**src/rtl/edp_pkg.sv**
```systemverilog
// edp_pkg: shared types, diag function codes and mask helper for EDP diag blocks
package edp_pkg;

    typedef enum logic [2:0] {IDLE, ISSUE, CAPTURE, PRESENT, FINISH} tSnapState;

    localparam logic [2:0] DIAG_AR  = 3'd0;
    localparam logic [2:0] DIAG_BR  = 3'd1;
    localparam logic [2:0] DIAG_MQ  = 3'd2;
    localparam logic [2:0] DIAG_FM  = 3'd3;
    localparam logic [2:0] DIAG_BRX = 3'd4;
    localparam logic [2:0] DIAG_ARX = 3'd5;
    localparam logic [2:0] DIAG_ADX = 3'd6;
    localparam logic [2:0] DIAG_AD  = 3'd7;

    typedef struct packed {
        logic       valid;
        logic [2:0] idx;
    } tLowest;

    // Index of the lowest selected function; scanning downwards lets the lowest win.
    function automatic tLowest lowest_set(input logic [0:7] mask);
        tLowest r;
        r = '0;
        for (int k = 7; k >= 0; k--) begin
            if (mask[k]) begin
                r.valid = 1'b1;
                r.idx   = 3'(k);
            end
        end
        return r;
    endfunction

endpackage

```
**src/rtl/edp_diag_snap.sv**
```systemverilog
// edp_diag_snap: walks selected EDP diag read functions and hands captured EBUS words to the console
module edp_diag_snap #(
    parameter int RETRY_MAX = 15
) (
    input  logic        clk,
    input  logic        rst_n,
    input  logic        start,
    input  logic [0:7]  func_mask,
    input  logic        abort,
    output logic        diag_read,
    output logic [4:6]  diag_func,
    input  logic        ebus_drive,
    input  logic [0:35] ebus_data,
    input  logic        ad_to_ebus,
    output logic        snap_valid,
    input  logic        snap_ready,
    output logic [0:2]  snap_sel,
    output logic [0:35] snap_data,
    output logic        snap_par,
    output logic        busy,
    output logic        done,
    output logic        err
);
    import edp_pkg::*;

    tSnapState  state;
    logic [0:7] mask;
    logic [0:7] maskLeft;
    logic [2:0] cur;
    logic [3:0] retry;
    logic       issueOk;
    logic       captureOk;
    tLowest     first;
    tLowest     nxt;

    // Mask with the word being presented removed, used to pick the next function.
    always_comb begin
        maskLeft      = mask;
        maskLeft[cur] = 1'b0;
    end

    assign first     = lowest_set(func_mask);
    assign nxt       = lowest_set(maskLeft);
    assign captureOk = issueOk && ebus_drive && !ad_to_ebus;
    assign busy      = state != IDLE;
    assign snap_par  = ^snap_data;

    // Sequencer: the EBUS must be clean in both ISSUE and CAPTURE, otherwise the read is retried.
    always_ff @(posedge clk or negedge rst_n) begin
        if (!rst_n) begin
            state      <= IDLE;
            mask       <= '0;
            cur        <= DIAG_AR;
            retry      <= '0;
            issueOk    <= 1'b0;
            diag_read  <= 1'b0;
            diag_func  <= DIAG_AR;
            snap_valid <= 1'b0;
            snap_sel   <= '0;
            snap_data  <= '0;
            done       <= 1'b0;
            err        <= 1'b0;
        end else begin
            done <= 1'b0;
            if (state != IDLE && abort) begin
                state      <= IDLE;
                diag_read  <= 1'b0;
                snap_valid <= 1'b0;
            end else begin
                case (state)
                    IDLE: if (start) begin
                        mask      <= func_mask;
                        err       <= 1'b0;
                        retry     <= '0;
                        cur       <= first.idx;
                        diag_func <= first.idx;
                        diag_read <= first.valid;
                        state     <= first.valid ? ISSUE : FINISH;
                    end
                    ISSUE: begin
                        issueOk <= ebus_drive && !ad_to_ebus;
                        state   <= CAPTURE;
                    end
                    CAPTURE: begin
                        if (captureOk) begin
                            snap_data  <= ebus_data;
                            snap_sel   <= cur;
                            snap_valid <= 1'b1;
                            diag_read  <= 1'b0;
                            state      <= PRESENT;
                        end else begin
                            retry <= retry + 4'd1;
                            if (retry == 4'(RETRY_MAX - 1)) begin
                                err       <= 1'b1;
                                diag_read <= 1'b0;
                                state     <= IDLE;
                            end else begin
                                state <= ISSUE;
                            end
                        end
                    end
                    PRESENT: if (snap_ready) begin
                        snap_valid <= 1'b0;
                        mask       <= maskLeft;
                        retry      <= '0;
                        cur        <= nxt.idx;
                        diag_func  <= nxt.idx;
                        diag_read  <= nxt.valid;
                        state      <= nxt.valid ? ISSUE : FINISH;
                    end
                    FINISH: begin
                        done  <= 1'b1;
                        state <= IDLE;
                    end
                    default: state <= IDLE;
                endcase
            end
        end
    end

endmodule

```
**config.mk**
```make
export PLATFORM = ihp-sg13g2
export DESIGN_NAME = edp_diag_snap
export DESIGN_NICKNAME = d
export VERILOG_FILES = /design/src/rtl/edp_pkg.sv /design/src/rtl/edp_diag_snap.sv
export SDC_FILE = /design/constraint.sdc
export NUM_CORES = 1
export LEC_CHECK = 0
export BUFFER_PORTS_ARGS = -buffer_cell sg13g2_buf_4
export CAP_MARGIN = 10
export CORE_MARGIN = 18
export CORE_UTILIZATION = 30
export CTS_CLUSTER_SIZE = 4
export DETAILED_ROUTE_END_ITERATION = 10
export GPL_TIMING_DRIVEN = 0
export PLACE_DENSITY = 0.54
export SLEW_MARGIN = 20
export SYNTH_ARGS = -nofsm -noshare
export SYNTH_HDL_FRONTEND = slang
export SYNTH_SLANG_ARGS = --single-unit
```
**constraint.sdc**
```tcl
create_clock -name clk -period 1.8 [get_ports clk]
set_clock_uncertainty 0.2 [all_clocks]
set_input_delay 0.09 -clock clk [delete_from_list [all_inputs] [get_ports clk]]
set_output_delay 0.09 -clock clk [all_outputs]
set_load 0.01 [all_outputs]
```
==> impl_metrics.ini, run 1 <==
[grt]
grt_max_degree = 17
grt.total_usage_pct = 6.42
grt_first_pass_wirelength_um = 23000
grt_overflow = 0
antenna_found_initial = 0
grt_pass1_vias = 3385

[setup_path]
crit_required_ps = 1770
crit_type = flip-flop to flip-flop
start_kind = flip-flop
worstSetupEndpointType = flip-flop
cp.arrival_ps = 1650
cp_max_fo = 8

[timing]
period_share_pct = 93.5
fmax_mhz = 594
min_period_ps = 1680
drv_fanout = 1
setup_violations = 0
tns_ps = 0
hold_viol_final = 0
relSlewSlack_pct = 89.9
drv_slew = 0
worst_slew_pin_slew_ps = 252

[yosys]
ys_seq_elements = 62
post_synth_instance_area_sq_um = 6150
ys_warn_count = 1
synthCells = 333
ys_seq_area_share_pct = 49.4
synth_nets = 384
synth.avg_cell_area_sq_um = 18.5
synth_cell_types = 31

[flow_run]
maxCapViolations = 0

[final_layout]
drive_gt1_share_pct = 25.7
finish.utilization_pct = 47.1
n_antenna_cell = 0
area_growth_pct = 52.8
final_cell_area_sq_um = 9390
nets = 580

[placed_design]
postPlaceCellArea_sq_um = 7730
portBuffers = 98
hpwl_um = 11300
gp_congestion = 0.479

[detailed_routing]
wl_metal2_um = 7300
drc = 0
metal4_length_um = 51
detail_route.first_pass.iterations = 4
routed_via_density = 5.65
route.metal3.wl_um = 7490
wl_um = 14800
wl_per_cell_um = 28.1
drtIter0Drc = 134
antenna_left = 0
routed-via-count = 2989

[clock_tree]
cts_tree = built
cts-root-buf = buf_8
clockBufferDepth = 2
cts_max_level = 4
cts_made_buffers = 17
clk_pin_slew_worst_paths_ps = 30
clock_sinks = 62
clk_latency_ps = 290

[power_and_ir_drop]
pwr-share-seq_pct = 37.8
leakagePower_nw = 752
p_sw_share_pct = 27.1
p_int_mw = 5.28
p_sw_mw = 1.97
power_frac_clock_pct = 25.7
power_mw = 7.25
p_per_area_nw_per_um2 = 772
vdd_drop_max_v = 0.0140
comb_power_share_pct = 36.6

[floorplanning]
dieArea_sq_um = 32100
die_height_um = 179
die_width_um = 179
placementRows = 37
pin_count = 99
initial_core_util_pct = 30.8
nWellTaps = 0
core_sq_um = 19900

[outcome]
status = complete, but fails checks
violations = max-fanout violations

[min_path]
min_path_type = input pin to async pin
[flip-flops by register name, indices dropped and copies added (netlist names)]
signal      cells
snap_sel        3
diag_read       1
err             1
issueOk         1
cur             3
mask            8
done            1
snap_data      36
retry           4
state           3
snap_valid      1
[critical path: stages (launching register included)]
cell      delay [ps]
dfrbpq_1         230
buf_16           100
buf_1            140
nor4_2           210
buf_2            130
buf_4            120
buf_4            110
buf_4            130
mux2_1           180
[cells by family (layout without fill, tap and decap cells)]
| logic type | count (synthesis) | in the layout | share of synthesized area [%] |
|---|---|---|---|
| AO/OA/AOI/OAI | 65 | 65 | 10.4 |
| buffers and inverters | 33 | 229 | 4.72 |
| multiplexers | 45 | 45 | 13.3 |
| flip-flops | 62 | 62 | 49.4 |
| XOR/XNOR | 37 | 37 | 8.74 |
| AND/OR/NAND/NOR | 91 | 91 | 13.4 |
[per-layer routing]
metal	vias up	GRT usage [%]	share of wire (%)
Metal1	1599	-	-
Metal2	1374	14.6	49
Metal3	16	11.4	50
Metal4	0	0	0.34
Metal5	-	0	0
[area by class of cell]
class / count / area, sq um
fillers: 1131 / 10500
plain buffers: 14 / 187
multi-input cells: 238 / 2820
repair buffers: 177 / 2470
clock inverters: 2 / 10.9
clock buffers: 17 / 749
inverters: 19 / 105
flip-flops and latches: 62 / 3040
[metrics by stage]
stage	instances	hold slack, ps	setup WS (ps)
2_1_floorplan	333	-53.7	368
3_3_place_gp	431	60.3	175
3_5_place_dp	453	57.6	-348
4_1_cts	526	31.9	5.12
5_1_grt	529	47.6	-0.482
6_report	529	41.1	117
[power groups by stage]
stage	Sequential, mW	Clock [mW]	Combinational, mW
after floorplan	2.73	0	1.45
after global placement	2.74	0	2.54
after detailed placement	2.75	0	2.56
after CTS	2.74	1.89	2.67
after global routing	2.79	1.95	2.89
final	2.74	1.86	2.65
[synth_stat cells]
library cell,count,area (sq um)
nor4_1,4,43.5
buf_2,1,9.07
or4_1,1,14.5
nand4_1,1,10.9
nand3b_1,3,38.1
a221oi_1,2,29.0
nor3_1,7,63.5
buf_4,1,14.5
a21o_1,3,38.1
xor2_1,5,72.6
or3_1,3,38.1
xnor2_1,32,464
or3_2,1,14.5
inv_1,19,103
and3_1,1,12.7
and2_1,6,54.4
a22oi_1,13,141
o21ai_1,28,254
nand3_1,5,45.4
nor2_1,15,109
nand2b_1,11,99.8
buf_1,10,72.6
nand2_1,18,131
nor2b_1,9,81.6
a21oi_2,1,14.5
nor4_2,1,21.8
mux2_1,45,816
dfrbpq_1,62,3040
buf_16,2,90.7
or2_1,5,45.4
a21oi_1,18,163
[repair_timing]
item	CTS	global route
setup buffers	4	3
setup endpoints to repair	12	29
pin swaps	2	9
gates resized for setup	8	8
cloned	0	0
hold endpoints to repair	55	0
hold buffers	50	0
[worst paths after layout]
| kind | start | endpoint | slack (ps) | depth (start not counted) |
|---|---|---|---|---|
| worst max register to register | state[0]$_DFFE_PN0P_ | snap_data[12]$_DFFE_PN0P_ | 120 | 8 |
| worst min register to register | snap_valid$_DFFE_PN0P_ | snap_valid$_DFFE_PN0P_ | 100 | 2 |
| min in group clk | snap_valid$_DFFE_PN0P_ | snap_valid$_DFFE_PN0P_ | 100 | 2 |
| max in group asynchronous | rst_n | snap_data[13]$_DFFE_PN0P_ | 1020 | 3 |
| worst min-delay path | rst_n | snap_data[29]$_DFFE_PN0P_ | 40 | 2 |
| worst max-delay path | state[0]$_DFFE_PN0P_ | snap_data[12]$_DFFE_PN0P_ | 120 | 8 |
[placed cells by master, fill, tap and decap left out, types with 2 or more instances in the layout]
master         synthesis  routed
a21o_1                 3       3
a21oi_1               18      18
a221oi_1               2       2
a22oi_1               13      13
and2_1                 6       6
buf_1                 10      31
buf_16                 2      18
buf_2                  1       7
buf_4                  1     101
dfrbpq_1              62      58
dfrbpq_2               0       4
dlygate4sd3_1          0      50
inv_1                 19      20
mux2_1                45      45
nand2_1               18      17
nand2b_1              11      11
nand3_1                5       5
nand3b_1               3       3
nor2_1                15      15
nor2b_1                9       9
nor3_1                 7       7
nor4_1                 4       4
o21ai_1               28      28
or2_1                  5       5
or3_1                  3       3
xnor2_1               32      32
xor2_1                 5       5
Note: power is estimated with default switching activity, not from simulation.
==> run 2: changes to the inputs <==
- GPL_ROUTABILITY_DRIVEN: not set -> 0
- clock period: 1.8 -> 2.18 ns (I/O delays scaled with it)
==> impl_metrics.ini, run 2 (synthesis results as in run 1) <==
[detailed_routing]
antenna_left = 0
route.metal3.wl_um = 7440
wl_um = 14700
wl_metal2_um = 7180
metal4_length_um = 89
routed-via-count = 2985
wl_per_cell_um = 28.1
drc = 0
drtIter0Drc = 168
routed_via_density = 5.71
detail_route.first_pass.iterations = 4

[clock_tree]
cts-root-buf = buf_8
cts_tree = built
clock_sinks = 62
cts_setup_buffers = 0
clk_pin_slew_worst_paths_ps = 30
clk_latency_ps = 290
cts_made_buffers = 17
clockBufferDepth = 2
cts_max_level = 4

[timing]
tns_ps = 0
hold_viol_final = 0
hold_ws_ps = 54.6
worst_slew_pin_slew_ps = 418
relSlewSlack_pct = 83.3
min_period_ps = 2030
setup_violations = 0
drv_slew = 0
period_share_pct = 93.3
rsz0062_at_grt = false
drv_fanout = 1
fmax_mhz = 492

[grt]
grt_max_degree = 17
grt_pass1_vias = 3377
antenna_found_initial = 0
grt_overflow = 0
grt.total_usage_pct = 6.39
grt_first_pass_wirelength_um = 22900

[flow_run]
maxCapViolations = 0

[floorplanning]
core_sq_um = 19900
die_width_um = 179
nWellTaps = 0
dieArea_sq_um = 32100
pin_count = 99
placementRows = 37
initial_core_util_pct = 30.8
die_height_um = 179

[final_layout]
top_regs = snap_data: 36 flops, mask: 8 flops, retry: 4 flops
nets = 574
largest_register_ffs = 36
layout.cells.non_filler = 523
most-common-layout-cells = buf_4, dfrbpq_1, dlygate4sd3_1, mux2_1, xnor2_1
final_cell_area_sq_um = 9320
register_area_sq_um = 3040
area_growth_pct = 51.7
top_register = snap_data
n_antenna_cell = 0
layout.cells.most_common = buf_4
n_fill_cell = 1134
multi_input_area_sq_um = 2820
drive_gt1_share_pct = 23.7
finish.utilization_pct = 46.8

[placed_design]
hpwl_um = 11300
portBuffers = 98
postPlaceCellArea_sq_um = 7730
placed_cells = 453

[setup_path]
cpMostUsedCell = buf_1
cp_slowest_stage_delay_ps = 390
cp_max_fo = 8
rrSetupSlack_ps = 150
worstSetupEndpointType = flip-flop
worstPathCellList = buf_16 > buf_1 > nor2_1 > nand2_1 > a21oi_2 > buf_1 > and2_1 > buf_1 > a22oi_1 > dlygate4sd3_1 > inv_1
crit_type = flip-flop to flip-flop
crit_required_ps = 2160
slowest_stage = dlygate4sd3_1
cp.arrival_ps = 2010
start_kind = flip-flop
crit_buf_inv = 6
critPathTopFamily = buffers and inverters

[power_and_ir_drop]
pwr-share-seq_pct = 37.8
p_per_area_nw_per_um2 = 640
vdd_drop_max_v = 0.0107
leakagePower_nw = 756
p_sw_share_pct = 27.0
power_frac_clock_pct = 25.7
p_int_mw = 4.36
p_sw_mw = 1.61
comb_power_share_pct = 36.5

[min_path]
min_path_type = input pin to async pin

[outcome]
violations = max-fanout violations
status = complete, but fails checks
-- run 2: changes by cell type in the layout (fill, tap and decap cells not counted) --
cell	previous run	this run
buf_1	31	30
dlygate4sd3_1	50	51
nand2_2	1	0
buf_2	7	3
dfrbpq_1	58	62
dfrbpq_2	4	0
inv_1	20	21
buf_4	101	99
inv_2	1	0
nand2_1	17	18
-- run 2: power groups by stage --
stage / Sequential (mW) / Clock (mW) / Combinational [mW]
floorplan: 2.26 / 0 / 1.20
detailed placement: 2.27 / 0 / 2.12
CTS: 2.26 / 1.56 / 2.20
global placement: 2.26 / 0 / 2.09
global route: 2.30 / 1.61 / 2.38
finish: 2.26 / 1.54 / 2.18
-- run 2: cell type report --
class                      instances  share of cell area (%)
buffer                            14                    2.00
clock buffer                      17                    8.04
clock inverter                     2                   0.117
inverter                          19                    1.11
multi-input combinational        238                    30.2
sequential                        62                    32.6
timing repair buffer             171                    25.9
-- run 2: path summary, 6_finish.rpt --
kind | endpoint | cells past startpoint | start
max in group asynchronous | snap_data[13]$_DFFE_PN0P_ | 3 | rst_n
hold / removal | mask[1]$_DFFE_PN0P_ | 2 | rst_n
setup / recovery | mask[7]$_DFFE_PN0P_ | 11 | state[0]$_DFFE_PN0P_
hold reg to reg | snap_valid$_DFFE_PN0P_ | 2 | snap_valid$_DFFE_PN0P_
min in group clk | snap_valid$_DFFE_PN0P_ | 2 | snap_valid$_DFFE_PN0P_
setup reg to reg | mask[7]$_DFFE_PN0P_ | 11 | state[0]$_DFFE_PN0P_
-- run 2: per-layer routing --
metal | part of all wire [%] | up-vias | GRT usage, %
Metal1 | - | 1589 | -
Metal2 | 49 | 1370 | 14.5
Metal3 | 51 | 26 | 11.3
Metal4 | 0.61 | 0 | 0
Metal5 | 0 | - | 0
-- run 2: through the flow --
| stage | setup slack (ps) | power, mW |
|---|---|---|
| 5_1_grt | 20.0 | 6.29 |
| 6_report | 147 | 5.97 |
| 2_1_floorplan | 748 | 3.45 |
| 3_3_place_gp | 555 | 4.35 |
| 4_1_cts | 36.5 | 6.03 |
| 3_5_place_dp | 32.1 | 4.39 |
-- run 2: what timing repair did --
item,4_1_cts,5_1_grt
resized for setup,0,2
setup endpoints to repair,0,8
hold buffers,51,0
hold endpoints to repair,53,0
